--- src/rtl/uart_tx_serializer.sv ---
// Byte-wide UART transmitter: 8 data bits LSB-first, optional parity, 1 or 2 stop bits.
// The line, busy and done outputs are all registered from the next-state logic.
module uart_tx_serializer #(
  parameter int CLK_FREQ   = 100_000_000,
  parameter int BAUD       = 115200,
  parameter int PARITY_EN  = 0,
  parameter int PARITY_ODD = 0,
  parameter int STOP_BITS  = 1
) (
  input  logic       clk,
  input  logic       rst_n,
  input  logic       tx_start,
  input  logic [7:0] tx_data,
  output logic       tx_busy,
  output logic       tx_done,
  output logic       tx
);

  localparam int CLKS_PER_BIT = CLK_FREQ / BAUD;
  localparam int CNT_W = (CLKS_PER_BIT > 1) ? $clog2(CLKS_PER_BIT) : 1;
  localparam logic [CNT_W-1:0] CNT_LAST = CNT_W'(CLKS_PER_BIT - 1);
  localparam logic [CNT_W-1:0] CNT_ONE  = CNT_W'(1);
  localparam logic STOP_LAST = (STOP_BITS == 2) ? 1'b1 : 1'b0;
  localparam logic PAR_EN    = (PARITY_EN != 0) ? 1'b1 : 1'b0;
  localparam logic PAR_ODD   = (PARITY_ODD != 0) ? 1'b1 : 1'b0;

  typedef enum logic [2:0] {
    ST_IDLE   = 3'd0,
    ST_START  = 3'd1,
    ST_DATA   = 3'd2,
    ST_PARITY = 3'd3,
    ST_STOP   = 3'd4
  } state_t;

  function automatic logic calc_parity(input logic [7:0] data, input logic odd);
    return (^data) ^ odd;
  endfunction

  state_t           state_r, state_s;
  logic [CNT_W-1:0] cnt_r, cnt_s;
  logic [2:0]       bit_idx_r, bit_idx_s;
  logic             stop_cnt_r, stop_cnt_s;
  logic [7:0]       shift_r, shift_s;
  logic             parity_r, parity_s;
  logic             tx_s, busy_s, done_s;
  logic             bit_end_s;

  assign bit_end_s = (cnt_r == CNT_LAST);

  // Next-state, datapath and next-output logic
  always_comb begin
    state_s    = state_r;
    cnt_s      = cnt_r;
    bit_idx_s  = bit_idx_r;
    stop_cnt_s = stop_cnt_r;
    shift_s    = shift_r;
    parity_s   = parity_r;
    done_s     = 1'b0;
    tx_s       = 1'b1;
    busy_s     = 1'b0;

    case (state_r)
      ST_IDLE: begin
        if (tx_start) begin
          shift_s  = tx_data;
          parity_s = calc_parity(tx_data, PAR_ODD);
          cnt_s    = '0;
          state_s  = ST_START;
        end else begin
          cnt_s = '0;
        end
      end
      ST_START: begin
        if (bit_end_s) begin
          cnt_s     = '0;
          bit_idx_s = 3'd0;
          state_s   = ST_DATA;
        end else begin
          cnt_s = cnt_r + CNT_ONE;
        end
      end
      ST_DATA: begin
        if (bit_end_s) begin
          cnt_s   = '0;
          shift_s = {1'b0, shift_r[7:1]};
          if (bit_idx_r == 3'd7) begin
            bit_idx_s  = 3'd0;
            stop_cnt_s = 1'b0;
            if (PAR_EN) begin
              state_s = ST_PARITY;
            end else begin
              state_s = ST_STOP;
            end
          end else begin
            bit_idx_s = bit_idx_r + 3'd1;
          end
        end else begin
          cnt_s = cnt_r + CNT_ONE;
        end
      end
      ST_PARITY: begin
        if (bit_end_s) begin
          cnt_s      = '0;
          stop_cnt_s = 1'b0;
          state_s    = ST_STOP;
        end else begin
          cnt_s = cnt_r + CNT_ONE;
        end
      end
      ST_STOP: begin
        if (bit_end_s) begin
          cnt_s = '0;
          if (stop_cnt_r == STOP_LAST) begin
            stop_cnt_s = 1'b0;
            state_s    = ST_IDLE;
            done_s     = 1'b1;
          end else begin
            stop_cnt_s = 1'b1;
          end
        end else begin
          cnt_s = cnt_r + CNT_ONE;
        end
      end
      default: begin
        state_s = ST_IDLE;
        cnt_s   = '0;
      end
    endcase

    // Outputs follow the state being entered so the pin is registered glitch-free
    case (state_s)
      ST_IDLE:   begin tx_s = 1'b1;       busy_s = 1'b0; end
      ST_START:  begin tx_s = 1'b0;       busy_s = 1'b1; end
      ST_DATA:   begin tx_s = shift_s[0]; busy_s = 1'b1; end
      ST_PARITY: begin tx_s = parity_s;   busy_s = 1'b1; end
      ST_STOP:   begin tx_s = 1'b1;       busy_s = 1'b1; end
      default:   begin tx_s = 1'b1;       busy_s = 1'b0; end
    endcase
  end

  // State, datapath and output registers with synchronous active-low reset
  always_ff @(posedge clk) begin
    if (!rst_n) begin
      state_r    <= ST_IDLE;
      cnt_r      <= '0;
      bit_idx_r  <= 3'd0;
      stop_cnt_r <= 1'b0;
      shift_r    <= 8'h00;
      parity_r   <= 1'b0;
      tx         <= 1'b1;
      tx_busy    <= 1'b0;
      tx_done    <= 1'b0;
    end else begin
      state_r    <= state_s;
      cnt_r      <= cnt_s;
      bit_idx_r  <= bit_idx_s;
      stop_cnt_r <= stop_cnt_s;
      shift_r    <= shift_s;
      parity_r   <= parity_s;
      tx         <= tx_s;
      tx_busy    <= busy_s;
      tx_done    <= done_s;
    end
  end

endmodule

--- config.mk ---
export PLATFORM = ihp-sg13g2
export DESIGN_NAME = uart_tx_serializer
export DESIGN_NICKNAME = d
export VERILOG_FILES = /design/src/rtl/uart_tx_serializer.sv
export SDC_FILE = /design/constraint.sdc
export NUM_CORES = 1
export LEC_CHECK = 0
export BUFFER_PORTS_ARGS = -buffer_cell sg13g2_buf_4
export CAP_MARGIN = 20
export CORE_MARGIN = 18
export CORE_UTILIZATION = 24
export DETAILED_ROUTE_END_ITERATION = 7
export MAX_ROUTING_LAYER = Metal4
export PLACE_DENSITY_LB_ADDON = 0.1
export SYNTH_ARGS = -nofsm -noshare
export SYNTH_HDL_FRONTEND = slang
export SYNTH_SLANG_ARGS = --single-unit
--- constraint.sdc ---
create_clock -name clk -period 1.33 [get_ports clk]
set_input_delay 0.133 -clock clk [delete_from_list [all_inputs] [get_ports clk]]
set_output_delay 0.133 -clock clk [all_outputs]
set_load 0.03 [all_outputs]
--- ihp-sg13g2_excerpts/config.mk ---
# Some lines of ihp-sg13g2/config.mk
# A value set with ?= is a default, which the design's own settings replace.
export DONT_USE_CELLS += \
sg13g2_lgcp_1 \
sg13g2_sighold \
sg13g2_slgcp_1 \
sg13g2_dfrbp_2
export MIN_ROUTING_LAYER    ?= Metal2
export MAX_ROUTING_LAYER    ?= Metal5
--- ihp-sg13g2_excerpts/tech.lef ---
# Some lines of ihp-sg13g2/lef/sg13g2_tech.lef
LAYER Metal1
  TYPE ROUTING ;
  DIRECTION HORIZONTAL ;
  PITCH 0.42 ;
  WIDTH 0.16 ;
END Metal1
LAYER Metal2
  TYPE ROUTING ;
  DIRECTION VERTICAL ;
  PITCH 0.48 ;
  WIDTH 0.20 ;
END Metal2
LAYER Metal3
  TYPE ROUTING ;
  DIRECTION HORIZONTAL ;
  PITCH 0.42 ;
  WIDTH 0.20 ;
END Metal3
LAYER Metal4
  TYPE ROUTING ;
  DIRECTION VERTICAL ;
  PITCH 0.48 ;
  WIDTH 0.20 ;
END Metal4
LAYER Metal5
  TYPE ROUTING ;
  DIRECTION HORIZONTAL ;
  PITCH 0.42 ;
  WIDTH 0.20 ;
END Metal5
# Some lines of ihp-sg13g2/lef/sg13g2_stdcell.lef
SITE CoreSite
  CLASS CORE ;
  SIZE 0.48 BY 3.78 ;
END CoreSite
--- ihp-sg13g2_excerpts/setRC.tcl ---
# Some lines of ihp-sg13g2/setRC.tcl
# kohm/um and pF/um, for estimates until the routed wires are extracted.
set_layer_rc -layer Metal2 -resistance 2.53519E-03 -capacitance 1.69121E-04
set_layer_rc -layer Metal3 -resistance 1.54329E-03 -capacitance 1.82832E-04
set_layer_rc -layer Metal4 -resistance 6.31424E-04 -capacitance 1.66454E-04
set_layer_rc -layer Metal5 -resistance 6.84051E-04 -capacitance 8.57431E-05
set_wire_rc -signal -resistance 2.07259E-03 -capacitance 1.73072E-04
set_wire_rc -clock -resistance 2.48603E-03 -capacitance 1.44812E-04
--- ihp-sg13g2_excerpts/cells.lib ---
/* An excerpt, not the whole library; the values are those that the flow read. Cells: for some kinds
   of gate, the type with the most instances after synthesis (run 1). It also covers part of the
   worst setup path after layout (run 1). Delay tables are given for some arcs of that path.
   Everything else is left out. */
/* ihp-sg13g2/lib/sg13g2_stdcell_typ_1p20V_25C.lib */
library (sg13g2_stdcell_typ_1p20V_25C) {
  delay_model : table_lookup;
  capacitive_load_unit (1,pf);
  leakage_power_unit : "1pW";
  time_unit : "1ns";
  voltage_unit : "1V";
  nom_temperature : 25;
  nom_voltage : 1.2;
  operating_conditions (sg13g2_stdcell_typ_1p20V_25C) {
    process : 1;
    temperature : 25;
    voltage : 1.2;
  }
  lu_table_template (TIMING_DELAY_7x7ds1) {
    variable_1 : input_net_transition;
    variable_2 : total_output_net_capacitance;
  }
  cell (sg13g2_a21oi_1) {
    area : 9.072;
    cell_leakage_power : 114.477;
    pin (Y) {
      direction : "output";
      function : "!((A1*A2)+B1)";
      max_capacitance : 0.3;
    }
    pin (A1) {
      direction : "input";
      capacitance : 0.00301392;
      rise_capacitance : 0.00298592;
      fall_capacitance : 0.00304192;
    }
    pin (A2) {
      direction : "input";
      capacitance : 0.00304949;
      rise_capacitance : 0.00309582;
      fall_capacitance : 0.00300316;
    }
    pin (B1) {
      direction : "input";
      capacitance : 0.00287829;
      rise_capacitance : 0.0029488;
      fall_capacitance : 0.00280779;
    }
  }
  cell (sg13g2_dfrbpq_1) {
    area : 48.9888;
    cell_leakage_power : 510.516;
    pin (Q) {
      direction : "output";
      function : "IQ";
      max_capacitance : 0.3;
    }
    pin (CLK) {
      direction : "input";
      capacitance : 0.00276968;
      rise_capacitance : 0.00296935;
      fall_capacitance : 0.00253673;
    }
    pin (D) {
      direction : "input";
      capacitance : 0.00141962;
      rise_capacitance : 0.00140953;
      fall_capacitance : 0.00142972;
    }
    pin (RESET_B) {
      direction : "input";
      capacitance : 0.00508666;
      rise_capacitance : 0.00509659;
      fall_capacitance : 0.00507838;
    }
    ff (IQ,IQN) {
      clear : "RESET_B'";
      clocked_on : "CLK";
      next_state : "D";
    }
  }
  cell (sg13g2_nand2_1) {
    area : 7.2576;
    cell_leakage_power : 81.2456;
    pin (Y) {
      direction : "output";
      function : "!(A*B)";
      max_capacitance : 0.3;
    }
    pin (A) {
      direction : "input";
      capacitance : 0.00288593;
      rise_capacitance : 0.00292764;
      fall_capacitance : 0.00284422;
    }
    pin (B) {
      direction : "input";
      capacitance : 0.00297812;
      rise_capacitance : 0.00309603;
      fall_capacitance : 0.0028602;
    }
  }
  cell (sg13g2_nand2_2) {
    area : 10.8864;
    pin (Y) {
      direction : "output";
      function : "!(A*B)";
      max_capacitance : 0.6;
      timing () {
        related_pin : "A";
        timing_sense : negative_unate;
        timing_type : combinational;
        cell_fall (TIMING_DELAY_7x7ds1) {
          index_1 ("0.0186, 0.0966, 0.174, 0.3294, 0.6408, 1.263, 2.5074");
          index_2 ("0.001, 0.0468, 0.078, 0.1296, 0.216, 0.36, 0.6");
          values ( \
            "0.027759, 0.128487, 0.194985, 0.3049, 0.488909, 0.795165, 1.30555", \
            "0.0486642, 0.169885, 0.237191, 0.347275, 0.531201, 0.837848, 1.34838", \
            "0.0604594, 0.205843, 0.277278, 0.388975, 0.572965, 0.879277, 1.39052", \
            "0.0763355, 0.262417, 0.345925, 0.467489, 0.655471, 0.962134, 1.4726", \
            "0.099341, 0.346731, 0.452737, 0.598365, 0.809961, 1.12933, 1.64114", \
            "0.131764, 0.467953, 0.607116, 0.796369, 1.05556, 1.42464, 1.97195", \
            "0.178595, 0.631576, 0.82412, 1.07624, 1.41814, 1.88283, 2.53313" \
          );
        }
      }
    }
    pin (A) {
      direction : "input";
      capacitance : 0.00559162;
      rise_capacitance : 0.00568422;
      fall_capacitance : 0.00549903;
    }
    pin (B) {
      direction : "input";
      capacitance : 0.00571313;
      rise_capacitance : 0.00595231;
      fall_capacitance : 0.00547395;
    }
  }
  cell (sg13g2_nor2_1) {
    area : 7.2576;
    cell_leakage_power : 82.9235;
    pin (Y) {
      direction : "output";
      function : "!(A+B)";
      max_capacitance : 0.3;
    }
    pin (A) {
      direction : "input";
      capacitance : 0.00304068;
      rise_capacitance : 0.00301218;
      fall_capacitance : 0.00306918;
    }
    pin (B) {
      direction : "input";
      capacitance : 0.00291906;
      rise_capacitance : 0.00299277;
      fall_capacitance : 0.00284534;
    }
  }
  cell (sg13g2_or4_1) {
    area : 14.5152;
    pin (X) {
      direction : "output";
      function : "(A+B+C+D)";
      max_capacitance : 0.3;
      timing () {
        related_pin : "C";
        timing_sense : positive_unate;
        timing_type : combinational;
        cell_fall (TIMING_DELAY_7x7ds1) {
          index_1 ("0.0186, 0.0966, 0.174, 0.3294, 0.6408, 1.263, 2.5074");
          index_2 ("0.001, 0.0234, 0.039, 0.0648, 0.108, 0.18, 0.3");
          values ( \
            "0.166238, 0.252877, 0.294672, 0.356589, 0.454799, 0.615515, 0.882243", \
            "0.191865, 0.279143, 0.320768, 0.382448, 0.481033, 0.642073, 0.908289", \
            "0.213231, 0.301363, 0.343039, 0.405562, 0.50387, 0.664672, 0.931329", \
            "0.247228, 0.338341, 0.380683, 0.443769, 0.542969, 0.704174, 0.971078", \
            "0.297217, 0.393971, 0.437515, 0.501449, 0.600507, 0.762731, 1.03029", \
            "0.365647, 0.474943, 0.520786, 0.586176, 0.686071, 0.84759, 1.11574", \
            "0.463388, 0.592386, 0.643482, 0.712625, 0.816076, 0.978397, 1.24595" \
          );
        }
      }
    }
    pin (A) {
      direction : "input";
      capacitance : 0.00258785;
      rise_capacitance : 0.00260102;
      fall_capacitance : 0.00257468;
    }
    pin (B) {
      direction : "input";
      capacitance : 0.00249715;
      rise_capacitance : 0.00253225;
      fall_capacitance : 0.00246206;
    }
    pin (C) {
      direction : "input";
      capacitance : 0.00246439;
      rise_capacitance : 0.00251537;
      fall_capacitance : 0.00241342;
    }
    pin (D) {
      direction : "input";
      capacitance : 0.00238229;
      rise_capacitance : 0.00248657;
      fall_capacitance : 0.00227801;
    }
  }
}
Use of the excerpt's cells after synthesis (run 1).
Cells by type: dfrbpq_1 (count 28, area of all instances 1371.7 µm²); nor2_1 (count 23, area of all instances 166.9 µm²); a21oi_1 (count 15, area of all instances 136.1 µm²); nand2_1 (count 15, area of all instances 108.9 µm²); nand2_2 (count 2, area of all instances 21.8 µm²); or4_1 (count 1, area of all instances 14.5 µm²); other types (23) (count 90, area of all instances 975.8 µm²); all cells (count 174, area of all instances 2795.7 µm²).

Slew, load and delay along the final worst setup path (run 1). Extracted parasitics: loads include the wires, and delays are computed at the effective capacitance, not at the whole load.

Path kind: register to register. Launch clock arrival: 0.1925 ns.

Arc by arc: dfrbpq_1 (pins CLK -> Q, transitions rise -> rise, input wire delay 0.0000 ns, slew at the input 0.0479 ns, fanout 5, load capacitance 0.0240 pF, cell delay 0.2376 ns); nand2_2 (pins A -> Y, transitions rise -> fall, input wire delay 0.0003 ns, slew at the input 0.1036 ns, fanout 2, load capacitance 0.0100 pF, cell delay 0.0740 ns); or4_1 (pins C -> X, transitions fall -> fall, input wire delay 0.0001 ns, slew at the input 0.0542 ns, fanout 2, load capacitance 0.0094 pF, cell delay 0.2106 ns); nor4_2 (pins C -> Y, transitions fall -> rise, input wire delay 0.0001 ns, slew at the input 0.0608 ns, fanout 2, load capacitance 0.0146 pF, cell delay 0.1864 ns); buf_1 (pins A -> X, transitions rise -> rise, input wire delay 0.0003 ns, slew at the input 0.1785 ns, fanout 6, load capacitance 0.0324 pF, cell delay 0.1964 ns); a22oi_1 (pins B1 -> Y, transitions rise -> fall, input wire delay 0.0006 ns, slew at the input 0.1384 ns, fanout 1, load capacitance 0.0043 pF, cell delay 0.0904 ns); a21oi_1 (pins A1 -> Y, transitions fall -> rise, input wire delay 0.0000 ns, slew at the input 0.0669 ns, fanout 1, load capacitance 0.0029 pF, cell delay 0.0745 ns).

Arrival time: 1.2639 ns. Data required time: 1.3985 ns. Slack: 0.1346 ns.

==> run metrics, run 1 <==
outcome completed; Root Driver buf_4; critical path class reg -> reg; GP Congestion 0.571; CTS max path bufs 2; Die Width 144 um; first-pass GRT wire length 8130 um; worst hold path type in -> reg; Global Route Usage Sum 4.88%; pin count of the biggest net entering global routing 9; Setup Skew 0.00215 ns; Pwr Total 0.00161 W; number of global-route vias before repair 1408; placed cell area 3240 um2; initial core utilization 24.6%; CP Capture Type flip-flop; hpwl dp 3730 um; Clock Sinks 28; setup TNS 0 ns; TritonCTS clock tree done; post-CTS setup buffers 0; share of layout cells above drive strength 1 10.4%; n_diodes 0; CTS resizes 0; Clk pin slew, worst setup/hold paths 0.05 ns; post-synth cell types 29; leakage power 507 nW; total gr overflow 0; RSZ-0062 raised after global routing no; Fin. Hold Viols 0; launching element type of the critical path flip-flop; CTS Hold Buffers Added 0; fmax 0.837 GHz; Least-Margin Pin Slew 0.273 ns; Routed Antenna Nets 0; Pre-antenna DRT Iters 4; CP arrival 1.26 ns; most frequent cells in the layout dfrbpq_1 (28), tiehi (28), nor2_1 (23); final WL 4810 um; sequential area share after synthesis 49.1%; Gate power share 7.7%; CTS buffer count 5; Final setup viols 0; Syn-to-layout area delta 19.1%; switch share 15.8%; Worst Path Max Fanout 6; maxcap violations 0; final slew viol count 0; Top Ports 14; Clk Latency, worst-skew pair 0.19 ns; pre-CTS WS 0.111 ns; maximum VDD drop 0.00252 V; worst setup margin 0.135 ns; core area 11400 um2; H-tree depth 2; post-layout min period 1.20 ns; initial DRC count 45; vias per cell 5.49; chip height 144 um; Core Rows 28; final instance area 3330 um2; Final period util 89.9%; Slew Limit Headroom 89.1%; # Taps 0; sequential power share 72.8%; Post-Syn Area 2800 um2; WL/cell 20.8 um; max-fanout violation count 0; Internal 0.00136 W; clock power share 19.5%; Avg Cell Area, Syn 16.1 um2; total number of vias 1268; Mapped Cells 174; yosys warns 1; port buffer count 13; CP required 1.40 ns; Nets 244; pwr dens 485 nW/um2; antenna violations before repair 0; Sw Pwr 0.000256 W; Die ar. 20700 um2; Synth Register Bits 28; Residual DRC 0
-- registers in the layout, indices dropped and copies added, names as in the netlist --
register,count
bit_idx_r,3
cnt_r,10
parity_r,1
shift_r,8
state_r,3
tx,1
tx_busy,1
tx_done,1
-- power groups by stage --
stage                     clock [W]  sequential [W]  combinational, W
final                      0.000315         0.00118          0.000124
after global routing       0.000376         0.00117          0.000141
after CTS                  0.000343         0.00117          0.000126
after detailed placement          0         0.00119          0.000125
after global placement            0         0.00119          0.000126
after floorplan                   0         0.00119         0.0000743
-- through the flow --
stage          hold slack, ns  util, %  instances
2_1_floorplan           0.220        -        201
3_3_place_gp            0.296     28.5        224
3_5_place_dp            0.292     28.5        224
4_1_cts                 0.108     29.1        229
5_1_grt                 0.107     29.3        231
6_report                0.118     29.3        231
-- final timing paths --
kind	startpoint	end	slack, ns	cells after the start
max	cnt_r[0]$_SDFF_PP0_	shift_r[4]$_SDFFE_PN0P_	0.13	6
min	rst_n	tx_done$_SDFF_PN0_	0.12	2
max reg2reg	cnt_r[0]$_SDFF_PP0_	shift_r[4]$_SDFFE_PN0P_	0.13	6
min reg2reg	shift_r[3]$_SDFFE_PN0P_	shift_r[3]$_SDFFE_PN0P_	0.30	2
-- cell usage after synthesis, drive strengths merged --
cell type / instances / share of area [%]
a21o: 1 / 0.45
a21oi: 16 / 5.4
a221oi: 2 / 1.0
a22oi: 9 / 3.5
and2: 6 / 1.9
and3: 2 / 0.91
buf: 9 / 2.7
dfrbpq: 28 / 49
inv: 6 / 1.2
nand2: 17 / 4.7
nand2b: 3 / 0.97
nand3: 5 / 1.6
nand3b: 3 / 1.4
nand4: 2 / 0.78
nor2: 23 / 6.0
nor2b: 3 / 0.97
nor3: 2 / 0.65
nor4: 9 / 4.3
o21ai: 7 / 2.3
or2: 2 / 0.65
or4: 1 / 0.52
tiehi: 1 / 0.26
xnor2: 12 / 6.2
xor2: 5 / 2.6
-- worst max-delay path, stage by stage, from the launching register on --
cell	delay (ns)
dfrbpq_1	0.24
nand2_2	0.07
or4_1	0.21
nor4_2	0.19
buf_1	0.20
a22oi_1	0.09
a21oi_1	0.07
-- routing by layer --
metal   track usage (%)  routed length, um  part of all wire, %
Metal4                0                 50                  1.0
Metal5                -                  0                    0
Metal3             6.10               2230                   46
Metal2             8.19               2530                   53
-- cell families (layout without fill, tap and decap cells) --
group | after synthesis | after routing | synth area share (%)
AOI/OAI and AO/OA | 35 | 35 | 12.6
other | 1 | 28 | 0.260
buffers and inverters | 15 | 45 | 3.89
and+or+nand+nor | 78 | 78 | 25.3
xor gates and xnor gates | 17 | 17 | 8.83
DFF | 28 | 28 | 49.1
-- final cells by class --
| cell class | instances | area [um2] |
|---|---|---|
| Inverter | 6 | 32.7 |
| Tie cell | 28 | 203 |
| Clock buffer | 5 | 72.6 |
| Multi-Input combinational cell | 130 | 1310 |
| Fill cell | 800 | 8050 |
| Timing Repair Buffer | 34 | 343 |
| Sequential cell | 28 | 1370 |
No activity file was read; power rests on OpenSTA's default activity.
==> inputs of run 2 (changes only) <==
--- a/config.mk
+++ b/config.mk
@@ -9,6 +9,7 @@
 export CAP_MARGIN = 20
 export CORE_MARGIN = 18
 export CORE_UTILIZATION = 24
+export CTS_BUF_LIST = sg13g2_buf_16
 export DETAILED_ROUTE_END_ITERATION = 7
 export MAX_ROUTING_LAYER = Metal4
 export PLACE_DENSITY_LB_ADDON = 0.1
==> run metrics, run 2 (synthesis gave the netlist of run 1 again) <==
H-tree depth 2 (unchanged); Slew Limit Headroom 88.8% (was 89.1%); Root Driver buf_16 (was buf_4); share of layout cells above drive strength 1 10.4% (unchanged); Syn-to-layout area delta 24.7% (was 19.1%); critical path class reg -> reg (unchanged); post-layout min period 1.20 ns (about the same); GP Congestion 0.571 (unchanged); Top Ports 14 (unchanged); first-pass GRT wire length 8110 um (was 8130 um); total number of vias 1266 (was 1268); wl on Metal2 2620 um (was 2530 um); port buffer count 13 (unchanged); sequential power share 56.6% (was 72.8%); Largest Register cnt_r (unchanged); pwr dens 600 nW/um2 (was 485 nW/um2); WHS 0.182 ns (was 0.118 ns); Setup Skew 0.00115 ns (was 0.00215 ns); CP arrival 1.20 ns (was 1.26 ns); final WL 4820 um (was 4810 um); Gate power share 6.0% (was 7.7%); initial DRC count 60 (was 45); Final period util 90.1% (was 89.9%); CP max stage delay 0.23 ns (was 0.24 ns); Final Util 30.6% (was 29.3%); leakage power 503 nW (was 507 nW); Sw Pwr 0.000316 W (was 0.000256 W); switch share 15.1% (was 15.8%); most frequent cells in the layout dfrbpq_1 (28), tiehi (28), nor2_1 (23) (unchanged); worst hold path type in -> reg (unchanged); # Taps 0 (unchanged); Routed Antenna Nets 0 (unchanged); Internal 0.00177 W (was 0.00136 W); Pre-antenna DRT Iters 4 (unchanged); maximum VDD drop 0.00824 V (was 0.00252 V); Core Rows 28 (unchanged); Clk Latency, worst-skew pair 0.14 ns (was 0.19 ns); CTS max path bufs 2 (unchanged); CTS resizes 0 (unchanged); Die ar. 20700 um2 (unchanged); vias per cell 5.48 (was 5.49); n_diodes 0 (unchanged); RSZ-0062 raised after global routing no (unchanged); Least-Margin Pin Slew 0.280 ns (was 0.273 ns); Global Route Usage Sum 4.89% (was 4.88%); CP max stage cell dfrbpq_1 (unchanged); largest registers cnt_r: 10 flops, shift_r: 8 flops (unchanged); chip height 144 um (unchanged); Residual DRC 0 (unchanged); fmax 0.834 GHz (was 0.837 GHz); WL/cell 20.9 um (was 20.8 um); max-fanout violation count 0 (unchanged); Clock Sinks 28 (unchanged); Final setup viols 0 (unchanged); Fin. Hold Viols 0 (unchanged); outcome completed (unchanged); final slew viol count 0 (unchanged); Metal3 WL 2190 um (was 2230 um); cells along the critical path nand2_2, or4_1, nor4_2, buf_1, a22oi_1, a21oi_1 (unchanged); setup TNS 0 ns (unchanged); number of global-route vias before repair 1406 (was 1408); hpwl dp 3730 um (unchanged); Nets 244 (unchanged); antenna violations before repair 0 (unchanged); CP required 1.34 ns (was 1.40 ns); fillers 789 (was 800); Largest register FFs 10 (unchanged); TritonCTS clock tree done (unchanged); Clk pin slew, worst setup/hold paths 0.02 ns (was 0.05 ns); Die Width 144 um (unchanged); Worst Path Max Fanout 6 (unchanged); CP Capture Type flip-flop (unchanged); Pwr Total 0.00209 W (was 0.00161 W); Metal4 WL 6 um (was 50 um); total gr overflow 0 (unchanged); launching element type of the critical path flip-flop (unchanged); placed cell area 3240 um2 (unchanged); pin count of the biggest net entering global routing 9 (unchanged); core area 11400 um2 (unchanged); maxcap violations 0 (unchanged); final instance area 3490 um2 (was 3330 um2); initial core utilization 24.6% (unchanged); CTS buffer count 5 (unchanged); clock power share 37.5% (was 19.5%)
run 2: layer usage:
layer | GRT usage (%) | part of all wire, % | vias to the layer above
Metal5 | - | 0 | -
Metal4 | 0 | 0.12 | 0
Metal1 | - | - | 709
Metal2 | 8.24 | 54 | 553
Metal3 | 6.08 | 45 | 4
run 2: per-stage QoR:
step	worst slack, ns	std cells
after floorplan	0.180	201
after global placement	0.0836	224
after detailed placement	0.111	224
after CTS	0.107	229
after global routing	0.0199	231
final	0.132	231
run 2: worst paths after layout:
path / startpoint / end / slack (ns) / cells after the start
worst max-delay path: cnt_r[0]$_SDFF_PP0_ / shift_r[4]$_SDFFE_PN0P_ / 0.13 / 6
worst min-delay path: rst_n / tx_done$_SDFF_PN0_ / 0.18 / 2
worst max register to register: cnt_r[0]$_SDFF_PP0_ / shift_r[4]$_SDFFE_PN0P_ / 0.13 / 6
worst min register to register: shift_r[3]$_SDFFE_PN0P_ / shift_r[3]$_SDFFE_PN0P_ / 0.29 / 2
run 2: layout make-up:
class | count | area [um2] | share of cell area [%]
Multi-Input combinational cell | 130 | 1310 | 37.5
Clock buffer | 5 | 227 | 6.51
Timing Repair Buffer | 34 | 343 | 9.84
Inverter | 6 | 32.7 | 0.937
Sequential cell | 28 | 1370 | 39.4
Tie cell | 28 | 203 | 5.83
run 2: worst max-delay path: cells and delay by family (launching register included):
kind | cells | cell delay, ns
AND/OR/NAND/NOR | 3 | 0.48
flip-flops | 1 | 0.23
AO/OA/AOI/OAI | 2 | 0.16
buffers and inverters | 1 | 0.20
run 2: repair_timing:
action / in CTS / in global routing
hold buffers: 0 / 0
setup endpoints to repair: 0 / 1
setup buffers: 0 / 2
run 2: power groups by stage:
stage               Sequential, W  Clock (W)  Combinational [W]
floorplan                 0.00119          0          0.0000743
global placement          0.00119          0           0.000126
detailed placement        0.00119          0           0.000125
CTS                       0.00118   0.000809           0.000125
global route              0.00118   0.000847           0.000141
finish                    0.00118   0.000783           0.000124
